Note: the PDK is modified. The flow below ran on IHP SG13G2 with a modified .lib file, in which the cells' delays, pin capacitances and power were randomly rescaled. The results are therefore not those of the original IHP SG13G2. The other PDK files (.lef, .gds, wire RC) are unchanged.

===== src/rtl/serial_adder_pkg.sv =====
// serial_adder_pkg: shared types and sizing helpers for the digit-serial adder.
// Optional subtract mode in the top is enabled by defining SERIAL_ADDER_SUB_EN.
package serial_adder_pkg;

    typedef enum logic [1:0] {
        IDLE = 2'd0,
        RUN  = 2'd1,
        DONE = 2'd2
    } state_t;

    // Number of digit steps needed to cover the full operand width.
    function automatic int num_steps(input int width, input int digit);
        return width / digit;
    endfunction

    // Step counter width; a single-step build still gets a 1-bit counter.
    function automatic int cnt_width(input int width, input int digit);
        int n;
        n = width / digit;
        if (n > 32'sd1) begin
            return $clog2(n);
        end else begin
            return 32'sd1;
        end
    endfunction

endpackage


===== src/rtl/serial_adder_fa_digit.sv =====
// fa_digit: DIGIT-wide ripple of gate-level full adders. Purely combinational.
// Also exposes the carry into the most significant bit so the caller can
// derive signed overflow.
module fa_digit #(
    parameter int DIGIT = 1
) (
    input  logic [DIGIT-1:0] a,
    input  logic [DIGIT-1:0] b,
    input  logic             ci,
    output logic [DIGIT-1:0] s,
    output logic             co,
    output logic             c_msb
);

    logic [DIGIT:0] c_s;

    assign c_s[0] = ci;

    genvar i;
    generate
        for (i = 0; i < DIGIT; i = i + 1) begin : g_fa
            assign s[i]     = a[i] ^ b[i] ^ c_s[i];
            assign c_s[i+1] = (a[i] & b[i]) | (c_s[i] & (a[i] ^ b[i]));
        end
    endgenerate

    assign co    = c_s[DIGIT];
    assign c_msb = c_s[DIGIT-1];

endmodule


===== src/rtl/serial_adder.sv =====
// serial_adder: computes a + b + c_in over WIDTH/DIGIT cycles using one
// DIGIT-wide ripple slice, with valid/ready handshakes on both sides.
// Define SERIAL_ADDER_SUB_EN to add the 'sub' port (a - b - c_in mode).
module serial_adder
    import serial_adder_pkg::*;
#(
    parameter int WIDTH = 8,
    parameter int DIGIT = 1
) (
    input  logic             clk,
    input  logic             rst,
    input  logic             in_valid,
    output logic             in_ready,
    input  logic [WIDTH-1:0] a,
    input  logic [WIDTH-1:0] b,
    input  logic             c_in,
`ifdef SERIAL_ADDER_SUB_EN
    input  logic             sub,
`endif
    output logic             out_valid,
    input  logic             out_ready,
    output logic [WIDTH-1:0] sum,
    output logic             c_out,
    output logic             ovf
);

    localparam int NUM_STEPS = num_steps(WIDTH, DIGIT);
    localparam int CNT_W     = cnt_width(WIDTH, DIGIT);

    state_t            state_r;
    logic [CNT_W-1:0]  cnt_r;
    logic [WIDTH-1:0]  a_r;
    logic [WIDTH-1:0]  b_r;
    logic [WIDTH-1:0]  sum_r;
    logic              carry_r;
    logic              c_out_r;
    logic              ovf_r;
    logic              out_valid_r;

    logic [DIGIT-1:0]  a_dig_s;
    logic [DIGIT-1:0]  b_dig_s;
    logic [DIGIT-1:0]  s_dig_s;
    logic              co_s;
    logic              c_msb_s;
    logic              last_s;
    logic              init_carry_s;
    logic [WIDTH-1:0]  sum_next_s;

`ifdef SERIAL_ADDER_SUB_EN
    logic              sub_r;
`endif

    // Slice operands: low digit of each shift register, B optionally inverted for subtract.
    always_comb begin
        a_dig_s = a_r[DIGIT-1:0];
`ifdef SERIAL_ADDER_SUB_EN
        b_dig_s      = b_r[DIGIT-1:0] ^ {DIGIT{sub_r}};
        init_carry_s = c_in ^ sub;
`else
        b_dig_s      = b_r[DIGIT-1:0];
        init_carry_s = c_in;
`endif
        last_s = (cnt_r == CNT_W'(NUM_STEPS - 1));
    end

    fa_digit #(
        .DIGIT (DIGIT)
    ) u_fa_digit (
        .a     (a_dig_s),
        .b     (b_dig_s),
        .ci    (carry_r),
        .s     (s_dig_s),
        .co    (co_s),
        .c_msb (c_msb_s)
    );

    // The new slice sum enters at the top; after NUM_STEPS shifts it lines up.
    generate
        if (DIGIT == WIDTH) begin : g_sum_full
            assign sum_next_s = s_dig_s;
        end else begin : g_sum_shift
            assign sum_next_s = {s_dig_s, sum_r[WIDTH-1:DIGIT]};
        end
    endgenerate

    // Control FSM and datapath registers: capture, step the slice, hold the result.
    always_ff @(posedge clk) begin
        if (rst) begin
            state_r     <= IDLE;
            cnt_r       <= {CNT_W{1'b0}};
            a_r         <= {WIDTH{1'b0}};
            b_r         <= {WIDTH{1'b0}};
            sum_r       <= {WIDTH{1'b0}};
            carry_r     <= 1'b0;
            c_out_r     <= 1'b0;
            ovf_r       <= 1'b0;
            out_valid_r <= 1'b0;
`ifdef SERIAL_ADDER_SUB_EN
            sub_r       <= 1'b0;
`endif
        end else begin
            case (state_r)
                IDLE: begin
                    if (in_valid) begin
                        a_r     <= a;
                        b_r     <= b;
                        carry_r <= init_carry_s;
                        cnt_r   <= {CNT_W{1'b0}};
                        state_r <= RUN;
`ifdef SERIAL_ADDER_SUB_EN
                        sub_r   <= sub;
`endif
                    end else begin
                        state_r <= IDLE;
                    end
                end
                RUN: begin
                    a_r     <= a_r >> DIGIT;
                    b_r     <= b_r >> DIGIT;
                    sum_r   <= sum_next_s;
                    carry_r <= co_s;
                    cnt_r   <= cnt_r + CNT_W'(1);
                    if (last_s) begin
                        c_out_r     <= co_s;
                        ovf_r       <= c_msb_s ^ co_s;
                        out_valid_r <= 1'b1;
                        state_r     <= DONE;
                    end else begin
                        state_r <= RUN;
                    end
                end
                DONE: begin
                    if (out_ready) begin
                        out_valid_r <= 1'b0;
                        state_r     <= IDLE;
                    end else begin
                        state_r <= DONE;
                    end
                end
                default: begin
                    out_valid_r <= 1'b0;
                    state_r     <= IDLE;
                end
            endcase
        end
    end

    assign in_ready  = (state_r == IDLE);
    assign out_valid = out_valid_r;
    assign sum       = sum_r;
    assign c_out     = c_out_r;
    assign ovf       = ovf_r;

endmodule


===== config.mk =====
export PLATFORM = ihp-sg13g2
export DESIGN_NAME = serial_adder
export DESIGN_NICKNAME = d
export VERILOG_FILES = /design/src/rtl/serial_adder_pkg.sv /design/src/rtl/serial_adder_fa_digit.sv /design/src/rtl/serial_adder.sv
export SDC_FILE = /design/constraint.sdc
export NUM_CORES = 1
export LEC_CHECK = 0
export BUFFER_PORTS_ARGS = -buffer_cell sg13g2_buf_2
export CORE_ASPECT_RATIO = 1.1
export CORE_MARGIN = 25
export CORE_UTILIZATION = 34
export DETAILED_ROUTE_END_ITERATION = 8
export GPL_TIMING_DRIVEN = 0
export HOLD_SLACK_MARGIN = 0.02
export LIB_FILES = /design/modified/sg13g2_stdcell_typ_1p20V_25C.lib
export SLEW_MARGIN = 30
export SYNTH_ARGS = -nofsm -noshare
export SYNTH_HDL_FRONTEND = slang
export SYNTH_SLANG_ARGS = --single-unit
export TNS_END_PERCENT = 10

===== constraint.sdc =====
create_clock -name clk -period 2.11 [get_ports clk]
set_input_delay 0.1055 -clock clk [delete_from_list [all_inputs] [get_ports clk]]
set_output_delay 0.1055 -clock clk [all_outputs]
set_load 0.005 [all_outputs]

===== ihp-sg13g2_excerpts/config.mk =====
# From ihp-sg13g2/config.mk (excerpt)
# The design's config.mk overrides what is set with ?=.
export DONT_USE_CELLS += \
sg13g2_lgcp_1 \
sg13g2_sighold \
sg13g2_slgcp_1 \
sg13g2_dfrbp_2
export CORE_MARGIN ?= 17.5
export PLACE_DENSITY ?= 0.65
export MIN_ROUTING_LAYER    ?= Metal2
export MAX_ROUTING_LAYER    ?= Metal5

===== ihp-sg13g2_excerpts/tech.lef =====
# From ihp-sg13g2/lef/sg13g2_tech.lef (excerpt)
LAYER Metal1
  TYPE ROUTING ;
  DIRECTION HORIZONTAL ;
  PITCH 0.42 ;
  WIDTH 0.16 ;
END Metal1
LAYER Metal2
  TYPE ROUTING ;
  DIRECTION VERTICAL ;
  PITCH 0.48 ;
  WIDTH 0.20 ;
END Metal2
LAYER Metal3
  TYPE ROUTING ;
  DIRECTION HORIZONTAL ;
  PITCH 0.42 ;
  WIDTH 0.20 ;
END Metal3
LAYER Metal4
  TYPE ROUTING ;
  DIRECTION VERTICAL ;
  PITCH 0.48 ;
  WIDTH 0.20 ;
END Metal4
LAYER Metal5
  TYPE ROUTING ;
  DIRECTION HORIZONTAL ;
  PITCH 0.42 ;
  WIDTH 0.20 ;
END Metal5
# From ihp-sg13g2/lef/sg13g2_stdcell.lef (excerpt)
SITE CoreSite
  CLASS CORE ;
  SIZE 0.48 BY 3.78 ;
END CoreSite

===== ihp-sg13g2_excerpts/setRC.tcl =====
# From ihp-sg13g2/setRC.tcl (excerpt)
# Resistance in kohm and capacitance in pF, per um of wire. Final timing uses extracted values instead.
set_layer_rc -layer Metal2 -resistance 2.53519E-03 -capacitance 1.69121E-04
set_layer_rc -layer Metal3 -resistance 1.54329E-03 -capacitance 1.82832E-04
set_layer_rc -layer Metal4 -resistance 6.31424E-04 -capacitance 1.66454E-04
set_layer_rc -layer Metal5 -resistance 6.84051E-04 -capacitance 8.57431E-05
set_wire_rc -signal -resistance 2.07259E-03 -capacitance 1.73072E-04
set_wire_rc -clock -resistance 2.48603E-03 -capacitance 1.44812E-04

===== ihp-sg13g2_excerpts/modified/cells.lib =====
/* Modified .lib (not the original IHP SG13G2 values) */
/* Excerpt of the modified library that the flow read. It holds, for a selection of cell families,
   the type with the most instances after synthesis of the first run. Some cells of the worst setup
   path after layout of the first run are included. Some of that path's arcs have their delay table,
   with only the index points near the path's slews and loads. Where several tables fit an arc's
   edges, the slowest sets its delay; tables that set no delay on this path are left out. The other
   tables are samples, cut to their first index points. Other cells, attributes and tables are
   omitted. */
/* /design/modified/sg13g2_stdcell_typ_1p20V_25C.lib (modified) */
library (sg13g2_stdcell_typ_1p20V_25C) {
  delay_model : table_lookup;
  capacitive_load_unit (1,pf);
  leakage_power_unit : "1pW";
  time_unit : "1ns";
  voltage_unit : "1V";
  nom_voltage : 1.2;
  power_lut_template (POWER_7x7ds1) {
    variable_1 : input_transition_time;
    variable_2 : total_output_net_capacitance;
  }
  lu_table_template (TIMING_DELAY_7x7ds1) {
    variable_1 : input_net_transition;
    variable_2 : total_output_net_capacitance;
  }
  power_lut_template (passive_POWER_7x1ds1) {
    variable_1 : input_transition_time;
  }
  cell (sg13g2_a221oi_1) {
    area : 14.5152;
    cell_leakage_power : 423.054;
    pin (Y) {
      direction : "output";
      function : "!((A1*A2)+(B1*B2)+C1)";
      timing () {
        related_pin : "B1";
        timing_sense : negative_unate;
        timing_type : combinational;
        when : "(A1 * !A2 * B2 * !C1)";
        cell_fall (TIMING_DELAY_7x7ds1) {
          index_1 ("0.0966, 0.174, 0.3294");
          index_2 ("0.001, 0.0234, 0.039");
          values ( \
            "0.122032, 0.28893, 0.391436", \
            "0.15375, 0.347948, 0.455757", \
            "0.197928, 0.441967, 0.566778" \
          );
        }
      }
      internal_power () {
        related_pin : "C1";
        rise_power (POWER_7x7ds1) {
          index_1 ("0.0186, 0.0966");
          index_2 ("0.001, 0.0234");
          values ( \
            "0.00292143, 0.00316638", \
            "0.00280911, 0.00297904" \
          );
        }
      }
    }
    pin (A1) {
      direction : "input";
      capacitance : 0.00234357;
    }
    pin (A2) {
      direction : "input";
      capacitance : 0.00237195;
    }
    pin (B1) {
      direction : "input";
      capacitance : 0.00231038;
    }
    pin (B2) {
      direction : "input";
      capacitance : 0.00238627;
    }
    pin (C1) {
      direction : "input";
      capacitance : 0.00225616;
    }
  }
  cell (sg13g2_and2_1) {
    area : 9.072;
    cell_leakage_power : 228.433;
    pin (X) {
      direction : "output";
      function : "(A*B)";
      timing () {
        related_pin : "A";
        timing_sense : positive_unate;
        timing_type : combinational;
        cell_rise (TIMING_DELAY_7x7ds1) {
          index_1 ("0.0186, 0.0966");
          index_2 ("0.001, 0.0234");
          values ( \
            "0.110717, 0.225587", \
            "0.164474, 0.280969" \
          );
        }
      }
    }
    pin (A) {
      direction : "input";
      capacitance : 0.00246628;
    }
    pin (B) {
      direction : "input";
      capacitance : 0.00246004;
    }
  }
  cell (sg13g2_buf_1) {
    area : 7.2576;
    cell_leakage_power : 261.451;
    pin (X) {
      direction : "output";
      function : "A";
      timing () {
        related_pin : "A";
        timing_sense : positive_unate;
        timing_type : combinational;
        cell_rise (TIMING_DELAY_7x7ds1) {
          index_1 ("0.0186, 0.0966, 0.174");
          index_2 ("0.001, 0.0234, 0.039, 0.0648");
          values ( \
            "0.0606351, 0.140684, 0.193847, 0.281599", \
            "0.101229, 0.182058, 0.235307, 0.322922", \
            "0.126621, 0.20835, 0.261498, 0.34926" \
          );
        }
      }
    }
    pin (A) {
      direction : "input";
      capacitance : 0.00219549;
    }
  }
  cell (sg13g2_buf_2) {
    area : 9.072;
    pin (X) {
      direction : "output";
      function : "A";
      timing () {
        related_pin : "A";
        timing_sense : positive_unate;
        timing_type : combinational;
        cell_rise (TIMING_DELAY_7x7ds1) {
          index_1 ("0.0966, 0.174, 0.3294, 0.6408");
          index_2 ("0.001, 0.0468");
          values ( \
            "0.11408, 0.200962", \
            "0.143634, 0.232323", \
            "0.186406, 0.280255", \
            "0.245143, 0.351054" \
          );
        }
      }
    }
    pin (A) {
      direction : "input";
      capacitance : 0.00254068;
    }
  }
  cell (sg13g2_dfrbpq_1) {
    area : 48.9888;
    cell_leakage_power : 638.145;
    pin (Q) {
      direction : "output";
      function : "IQ";
      timing () {
        related_pin : "CLK";
        timing_sense : non_unate;
        timing_type : rising_edge;
        cell_rise (TIMING_DELAY_7x7ds1) {
          index_1 ("0.0186, 0.0966");
          index_2 ("0.001, 0.0234, 0.039");
          values ( \
            "0.151623, 0.214909, 0.256926", \
            "0.188067, 0.251911, 0.29404" \
          );
        }
      }
    }
    pin (CLK) {
      direction : "input";
      capacitance : 0.0026312;
      internal_power () {
        rise_power (passive_POWER_7x1ds1) {
          index_1 ("0.0186, 0.0966, 0.174");
          values ( \
            "0.00596527, 0.00575667, 0.00577093" \
          );
        }
      }
    }
    pin (D) {
      direction : "input";
      capacitance : 0.00134864;
    }
    pin (RESET_B) {
      direction : "input";
      capacitance : 0.00483233;
    }
    ff (IQ,IQN) {
      clear : "RESET_B'";
      clocked_on : "CLK";
      next_state : "D";
    }
  }
  cell (sg13g2_inv_1) {
    area : 5.4432;
    cell_leakage_power : 139.237;
    pin (Y) {
      direction : "output";
      function : "!(A)";
      timing () {
        related_pin : "A";
        timing_sense : negative_unate;
        timing_type : combinational;
        cell_rise (TIMING_DELAY_7x7ds1) {
          index_1 ("0.0186, 0.0966");
          index_2 ("0.001, 0.0234, 0.039");
          values ( \
            "0.024472, 0.101027, 0.152483", \
            "0.0474017, 0.151581, 0.205087" \
          );
        }
      }
    }
    pin (A) {
      direction : "input";
      capacitance : 0.00272408;
    }
  }
  cell (sg13g2_mux2_1) {
    area : 18.144;
    cell_leakage_power : 502.532;
    pin (X) {
      direction : "output";
      function : "(!S*A0)+(S*A1)";
      timing () {
        related_pin : "A0";
        timing_sense : positive_unate;
        timing_type : combinational;
        cell_rise (TIMING_DELAY_7x7ds1) {
          index_1 ("0.0186, 0.0966, 0.174");
          index_2 ("0.001, 0.0234");
          values ( \
            "0.12131, 0.229746", \
            "0.17584, 0.284787", \
            "0.212948, 0.323266" \
          );
        }
      }
    }
    pin (A0) {
      direction : "input";
      capacitance : 0.00244688;
    }
    pin (A1) {
      direction : "input";
      capacitance : 0.00253846;
    }
    pin (S) {
      direction : "input";
      capacitance : 0.00444427;
    }
  }
  cell (sg13g2_nand2_1) {
    area : 7.2576;
    cell_leakage_power : 125.931;
    pin (Y) {
      direction : "output";
      function : "!(A*B)";
      timing () {
        related_pin : "B";
        timing_sense : negative_unate;
        timing_type : combinational;
        cell_fall (TIMING_DELAY_7x7ds1) {
          index_1 ("0.174, 0.3294, 0.6408");
          index_2 ("0.001, 0.0234");
          values ( \
            "0.0887654, 0.235631", \
            "0.1108, 0.297103", \
            "0.14007, 0.392754" \
          );
        }
      }
      internal_power () {
        related_pin : "B";
        rise_power (POWER_7x7ds1) {
          index_1 ("0.0186, 0.0966, 0.174");
          index_2 ("0.001, 0.0234, 0.039");
          values ( \
            "0.00115089, 0.00123794, 0.00122338", \
            "0.00106088, 0.00115762, 0.00116069", \
            "0.00112952, 0.00112124, 0.00114313" \
          );
        }
      }
    }
    pin (A) {
      direction : "input";
      capacitance : 0.00349198;
    }
    pin (B) {
      direction : "input";
      capacitance : 0.00360353;
    }
  }
  cell (sg13g2_nor2_1) {
    area : 7.2576;
    cell_leakage_power : 108.63;
    pin (Y) {
      direction : "output";
      function : "!(A+B)";
      timing () {
        related_pin : "A";
        timing_sense : negative_unate;
        timing_type : combinational;
        cell_rise (TIMING_DELAY_7x7ds1) {
          index_1 ("0.0186, 0.0966");
          index_2 ("0.001, 0.0234");
          values ( \
            "0.0515959, 0.212688", \
            "0.080701, 0.250969" \
          );
        }
      }
    }
    pin (A) {
      direction : "input";
      capacitance : 0.00291905;
    }
    pin (B) {
      direction : "input";
      capacitance : 0.0028023;
    }
  }
  cell (sg13g2_o21ai_1) {
    area : 9.072;
    cell_leakage_power : 211.489;
    pin (Y) {
      direction : "output";
      function : "!((A1+A2)*B1)";
      timing () {
        related_pin : "B1";
        timing_sense : negative_unate;
        timing_type : combinational;
        when : "(!A1 * A2)";
        cell_rise (TIMING_DELAY_7x7ds1) {
          index_1 ("0.0186, 0.0966, 0.174");
          index_2 ("0.001, 0.0234");
          values ( \
            "0.0479667, 0.190069", \
            "0.0914854, 0.269478", \
            "0.114398, 0.335713" \
          );
        }
      }
    }
    pin (A1) {
      direction : "input";
      capacitance : 0.00293325;
    }
    pin (A2) {
      direction : "input";
      capacitance : 0.00290632;
    }
    pin (B1) {
      direction : "input";
      capacitance : 0.00279238;
    }
  }
  cell (sg13g2_or2_1) {
    area : 9.072;
    cell_leakage_power : 227.492;
    pin (X) {
      direction : "output";
      function : "(A+B)";
      timing () {
        related_pin : "A";
        timing_sense : positive_unate;
        timing_type : combinational;
        cell_rise (TIMING_DELAY_7x7ds1) {
          index_1 ("0.0186, 0.0966");
          index_2 ("0.001, 0.0234");
          values ( \
            "0.0687674, 0.149256", \
            "0.114107, 0.195234" \
          );
        }
      }
    }
    pin (A) {
      direction : "input";
      capacitance : 0.00237;
    }
    pin (B) {
      direction : "input";
      capacitance : 0.00220524;
    }
  }
  cell (sg13g2_tiehi) {
    area : 7.2576;
    cell_leakage_power : 105.1;
    pin (L_HI) {
      direction : "output";
      function : "1";
    }
  }
  cell (sg13g2_xnor2_1) {
    area : 14.5152;
    cell_leakage_power : 296.046;
    pin (Y) {
      direction : "output";
      function : "!(A^B)";
      timing () {
        related_pin : "A";
        timing_sense : non_unate;
        timing_type : combinational;
        cell_rise (TIMING_DELAY_7x7ds1) {
          index_1 ("0.0186, 0.0966");
          index_2 ("0.001, 0.0234");
          values ( \
            "0.0582038, 0.199464", \
            "0.0876734, 0.233884" \
          );
        }
      }
    }
    pin (A) {
      direction : "input";
      capacitance : 0.00455365;
    }
    pin (B) {
      direction : "input";
      capacitance : 0.00412153;
    }
  }
}

The following results are with the modified .lib, not the original.
* The excerpt's cells in the synthesized netlist of the first run
** Instances and area
- dfrbpq_1 :: number 33, area 1616.6 um^2
- nand2_1 :: number 32, area 232.2 um^2
- o21ai_1 :: number 17, area 154.2 um^2
- a221oi_1 :: number 15, area 217.7 um^2
- inv_1 :: number 15, area 81.6 um^2
- nor2_1 :: number 14, area 101.6 um^2
- buf_1 :: number 8, area 58.1 um^2
- mux2_1 :: number 3, area 54.4 um^2
- xnor2_1 :: number 2, area 29.0 um^2
- and2_1 :: number 2, area 18.1 um^2
- buf_2 :: number 2, area 18.1 um^2
- or2_1 :: number 2, area 18.1 um^2
- tiehi :: number 1, area 7.3 um^2
- other types (8) :: number 27, area 259.3 um^2
- all cells :: number 173, area 2866.6 um^2

* Slew, load and delay along the final worst setup path of the first run
With extracted wires. A load is pins plus wire; the timer also models wire resistance, so a delay can differ from the table's value at that load.
** Launch
- Kind :: reg2reg
- Launch clock arrival :: 0.2705 ns
** Arc by arc
- dfrbpq_1 :: pins CLK->Q, transitions rise->rise, wire delay to the input 0.0000 ns, input slew 0.0465 ns, fanout 6, load capacitance 0.0258 pF, arc delay 0.2344 ns, output arrival 0.5049 ns
- buf_1 :: pins A->X, transitions rise->rise, wire delay to the input 0.0003 ns, input slew 0.1072 ns, fanout 3, load capacitance 0.0146 pF, arc delay 0.1539 ns, output arrival 0.6591 ns
- buf_1 :: pins A->X, transitions rise->rise, wire delay to the input 0.0001 ns, input slew 0.0841 ns, fanout 8, load capacitance 0.0394 pF, arc delay 0.2299 ns, output arrival 0.8890 ns
- buf_2 :: pins A->X, transitions rise->rise, wire delay to the input 0.0004 ns, input slew 0.2023 ns, fanout 3, load capacitance 0.0172 pF, arc delay 0.1830 ns, output arrival 1.0725 ns
- buf_1 :: pins A->X, transitions rise->rise, wire delay to the input 0.0002 ns, input slew 0.0625 ns, fanout 8, load capacitance 0.0448 pF, arc delay 0.2363 ns, output arrival 1.3089 ns
- nand2_1 :: pins B->Y, transitions rise->fall, wire delay to the input 0.0007 ns, input slew 0.2283 ns, fanout 1, load capacitance 0.0038 pF, arc delay 0.1165 ns, output arrival 1.4261 ns
- o21ai_1 :: pins B1->Y, transitions fall->rise, wire delay to the input 0.0000 ns, input slew 0.0695 ns, fanout 1, load capacitance 0.0034 pF, arc delay 0.0938 ns, output arrival 1.5198 ns
- a221oi_1 :: pins B1->Y, transitions rise->fall, wire delay to the input 0.0000 ns, input slew 0.1617 ns, fanout 1, load capacitance 0.0028 pF, arc delay 0.1644 ns, output arrival 1.6842 ns
** At the end point
- Data arrival time :: 1.6842 ns
- Required time :: 2.2408 ns
- Path slack :: 0.5566 ns

The following results are with the modified .lib, not the original.
==> results of run 1 <==
## where the power goes
part           switching [mW]  total (mW)  internal (mW)
clock                   0.154       0.248         0.0931
combinational          0.0592      0.0872         0.0280
sequential            0.00968       0.485          0.475
## worst min-delay path: cells and delay by family
kind,cells,cell delay [ns]
AO/OA/AOI/OAI,1,0.09
buffers and inverters,1,0.07
AND/OR/NAND/NOR,1,0.05
## registers in the layout (all words and copies together), names as in the netlist
signal     count
b_r            8
cnt_r          3
carry_r        1
a_r            8
out_valid      1
c_out          1
sum            8
state_r        2
ovf            1
## stage by stage
| step | hold WS, ns | cells | cell area [sq um] | worst slack (ns) | total power, mW |
|---|---|---|---|---|---|
| final | 0.0737 | 264 | 3640 | 0.557 | 0.820 |
| after global routing | 0.0488 | 264 | 3640 | 0.401 | 0.879 |
| after CTS | 0.0605 | 264 | 3640 | 0.558 | 0.830 |
| after detailed placement | 0.333 | 248 | 3470 | 0.575 | 0.578 |
| after global placement | 0.321 | 237 | 3390 | 0.798 | 0.573 |
| after floorplan | 0.173 | 205 | 3100 | 1.03 | 0.543 |
## synthesized netlist by cell type
cell type,number
inv_1,15
nand2_1,32
mux2_1,3
nor3_2,1
a221oi_1,15
nor2_1,14
nand3b_1,1
inv_2,1
nor3_1,2
nand2b_1,5
nor2b_1,1
a22oi_1,3
xnor2_1,2
tiehi,1
buf_1,8
buf_2,2
or2_1,2
o21ai_1,17
dfrbpq_1,33
a21oi_1,13
and2_1,2
## layer usage
layer	vias to the layer above	routed length (um)
Metal3	10	2340
Metal5	-	0
Metal1	762	-
Metal2	592	3280
Metal4	0	79
## cells by family (layout without fill, tap and decap cells)
group           after synthesis  count (layout)
mux                           3               3
compound gates               48              48
buf+inv                      26              85
other cells                   1              33
simple gates                 60              60
flops                        33              33
xor+xnor                      2               2
## area by class of cell
class / instances / area share, %
repair buffers: 43 / 10.2
inverters: 16 / 2.44
clock buffers: 9 / 3.59
flip-flops and latches: 33 / 44.4
plain buffers: 10 / 2.09
multi-input cells: 113 / 29.6
tie cells: 33 / 6.58
clock inverters: 7 / 1.05
## path summary, 6_finish.rpt
check / slack, ns / to / cells past startpoint
worst max-delay path: 0.56 / b_r[3] / 7
worst min-delay path: 0.07 / a_r[7] / 3
worst max register to register: 0.56 / b_r[3] / 7
worst min register to register: 0.34 / sum[0] / 2
==> run metrics, run 1 <==
status finished clean; critical path peak fanout 8; PD cells 226 nW/um^2; startpoint types register; Yosys reg bits 33; Final Hold Viols 0; area of the die 20100 sq um; Antenna diodes 0; Final Critical Period 1.55 ns; CP Launch Point state_r[0]; Max H-tree Level 3; Worst path max stage delay 0.24 ns; Post-DP HPWL 4530 um; final core occ 44.3%; antenna violations before repair 0; total grt overflow 0; Final period util 73.6%; RSZ-0062 raised after global routing false; Metal2 usage 10.6%; commonest non-fill, non-tap cell in the layout buf_2; Hold Startpoint a[7]; simple-gate portion of the synthesized area 16.5%; worst slew pin tran 0.357 ns; main area contributors after synthesis dfrbpq_1 (56%), nand2_1 (8.1%), a221oi_1 (7.6%); total global-route track usage 4.03%; Most common cell on crit path buf_1; routing usage on Metal3 6.08%; core area 8210 sq um; Worst path slowest cell buf_1; DR iter-0 viols 66; Hold Crit Class input pin to register; most frequent cells in the layout buf_2 (34), dfrbpq_1 (33), tiehi (33); TritonCTS Buffers 9; Die Span X 138 um; sum of buffers and inverters on the critical path 4; nets 280; Clock Tree Buf Depth 2; Worst-Skew Late Latency 0.28 ns; Slew HR 85.8%; leakage dissipation 534 nW; Post-Syn Instances 173; max-cap viol count 0; IO Count 33; Seq/Total Area, Yosys 56.4%; max-fanout violation count 0; share of post-route cells with drive strength above 1 17.0%; Netlist cell types 21; Req. time, crit path 2.24 ns; remaining antenna violation count 0; XOR/XNOR Fraction of Synth Area 1.01%; # Taps 0; die height 146 um; Multi-input gate area 1080 sq um; Compound-Gate Fraction of Synth Area 18.2%; Post-CTS Resized 0; Most Crowded Layer GR Metal2; Setup violations, final 0; Layout Area Growth over Synthesis 26.9%; num rows 25; Clock Pin Slew Worst Setup and Hold Paths 0.05 ns; Fmax 0.644 GHz; main combinational cell family by area after synthesis compound AO/OA/AOI/OAI gates; Synth top area share 56.4%; setup repair bufs after CTS 0; vias in the first global route 1386; Crit Reg-Reg Startpoint state_r[0]; # hold bufs at CTS 0; global-route Metal4 utilization 0%; Reg area 1620 sq um; crit end category register; crit-path leading delay family buffers and inverters; mean post-synth cell area 16.6 sq um; mux cell area share after synthesis 1.90%; CP Cell Sequence buf_1 -> buf_1 -> buf_2 -> buf_1 -> nand2_1 -> o21ai_1 -> a221oi_1; CTS tree done; Layout fillers 527; Synth Warn # 1; Synth Cell Area 2870 sq um; drt total wl 5700 um; total number of vias 1364; drt drc 0; root buf cell buf_4; PortBufs 32; largest area contributor in the synthesized netlist dfrbpq_1; post-route clock skew 0.00846 ns; Crit path arrival time 1.68 ns; WL/cell 21.6 um; DR pass1 iterations 4; CP Class register to register; Peak VDD IR 1.41 mV; routability cong. 0.476; TNS Setup 0 ns; Avg Vias per Cell 5.17; pin count of the biggest net entering global routing 9; max-slew violations 0; global-route wire length before repair 8960 um; CTS sink count 33; starting density of the core 34.9%
Note: power is estimated with default switching activity, not from simulation.
==> run 2: changes to the inputs <==
==> constraint.sdc (replaced) <==
create_clock -name clk -period 1.4 [get_ports clk]
set_input_delay 0.07 -clock clk [delete_from_list [all_inputs] [get_ports clk]]
set_output_delay 0.07 -clock clk [all_outputs]
set_load 0.005 [all_outputs]
The following results are with the modified .lib, not the original.
==> run 2 against run 1 <==
Wire length increased by 0.88%; critical path depth unchanged; clock-buffer cell count unchanged; sequential cell count is the same; combinational power up 56%; sequential power up 51%; critical path type unchanged; highest routed layer unchanged.
==> run metrics, run 2 (synthesis results as in run 1) <==
Final Critical Period 1.28 ns; commonest non-fill, non-tap cell in the layout buf_2; DR iter-0 viols 57; Peak VDD IR 3.22 mV; Hold Crit Class input pin to register; CTS tree done; max-slew violations 0; most frequent cells in the layout buf_2 (38), dfrbpq_1 (33), tiehi (33); area of the die 20100 sq um; drt drc 0; routability cong. 0.476; Final Hold Viols 0; CP Class register to register; remaining antenna violation count 0; final std cells w/o fill 267; TritonCTS Buffers 9; critical path peak fanout 8; Final period util 91.4%; Die Span X 138 um; PortBufs 32; IO Count 33; top sig layer Metal4; core area 8210 sq um; Crit path arrival time 1.41 ns; total global-route track usage 4.04%; Max H-tree Level 3; final core occ 45.0%; antenna violations before repair 0; total grt overflow 0; Avg Vias per Cell 5.15; worst setup slack after placement -0.135 ns; Metal4 Routed Length 67 um; placed cells 248; DR pass1 iterations 4; Antenna diodes 0; drt total wl 5750 um; Metal3 WL 2360 um; Fmax 0.781 GHz; Layout Area Growth over Synthesis 28.7%; status finished clean; startpoint types register; setup slack after layout 0.120 ns; total number of vias 1375; Clock Tree Buf Depth 2; Post-DP HPWL 4530 um; share of post-route cells with drive strength above 1 19.1%; Multi-input gate area 1080 sq um; nets 283; leakage dissipation 532 nW; crit end category register; WL/cell 21.6 um; Slew HR 88.9%; Req. time, crit path 1.53 ns; RSZ-0062 raised after global routing false; CTS sink count 33; pin count of the biggest net entering global routing 9; Clock Pin Slew Worst Setup and Hold Paths 0.05 ns; Worst-Skew Late Latency 0.28 ns; PD cells 337 nW/um^2; vias in the first global route 1385; Metal2 Routed Length 3330 um; starting density of the core 34.9%; # Taps 0; worst slew pin tran 0.279 ns; Setup violations, final 0; Reg area 1620 sq um; max-cap viol count 0; Layout fillers 523; post-route clock skew 0.00762 ns; global-route wire length before repair 9000 um; max-fanout violation count 0; die height 146 um; root buf cell buf_4; num rows 25
[run 2: cell types whose count changed in the layout (fill, tap and decap cells not counted)]
cell,change
dlygate4sd3_1,+1
buf_2,+4
buf_4,+2
buf_1,-4
[run 2: timing repair]
item,CTS,global route
gates resized for setup,3,5
hold buffers,0,1
pin swaps,1,0
endpoints found under the setup margin,13,17
endpoints found under the hold margin,0,1
setup buffers,0,2
gates cloned,0,0
[run 2: critical path: stages, from the launching register on]
cell and delay [ns]:
dfrbpq_1 0.24, buf_2 0.15, buf_4 0.15, buf_2 0.13
buf_4 0.16, nand2_1 0.08, o21ai_1 0.08, a221oi_1 0.16
[run 2: layout make-up]
| type | instances | share of cell area [%] |
|---|---|---|
| plain buffers | 10 | 2.11 |
| clock buffers | 9 | 3.54 |
| clock inverters | 7 | 1.03 |
| inverters | 16 | 2.41 |
| multi-input cells | 113 | 29.2 |
| flip-flops and latches | 33 | 43.8 |
| tie cells | 33 | 6.49 |
| repair buffers | 46 | 11.4 |
[run 2: metal layers]
layer | GRT usage (%) | vias to the layer above
Metal3 | 6.06 | 18
Metal4 | 0 | 0
Metal5 | 0 | -
Metal1 | - | 768
Metal2 | 10.7 | 589
[run 2: stage by stage]
stage / hold slack [ns] / instance area [sq um] / total power [mW] / TNS [ns]
4_1_cts: 0.0250 / 3640 / 1.25 / 0
3_5_place_dp: 0.322 / 3470 / 0.872 / -0.795
3_3_place_gp: 0.314 / 3390 / 0.864 / 0
6_report: 0.0377 / 3690 / 1.24 / 0
2_1_floorplan: 0.138 / 3100 / 0.819 / 0
5_1_grt: 0.0526 / 3690 / 1.33 / 0
[run 2: worst paths after layout]
path / endpoint / depth (start not counted) / slack [ns] / startpoint
worst min register to register: sum[0] / 2 / 0.34 / sum[0]
worst max register to register: b_r[3] / 7 / 0.12 / state_r[0]
worst max-delay path: b_r[3] / 7 / 0.12 / state_r[0]
worst min-delay path: a_r[7] / 3 / 0.04 / a[7]
[run 2: report_power, final]
| group | total, mW | internal, mW | switching, mW |
|---|---|---|---|
| Combinational | 0.136 | 0.0459 | 0.0904 |
| Clock | 0.374 | 0.140 | 0.234 |
| Sequential | 0.731 | 0.717 | 0.0147 |
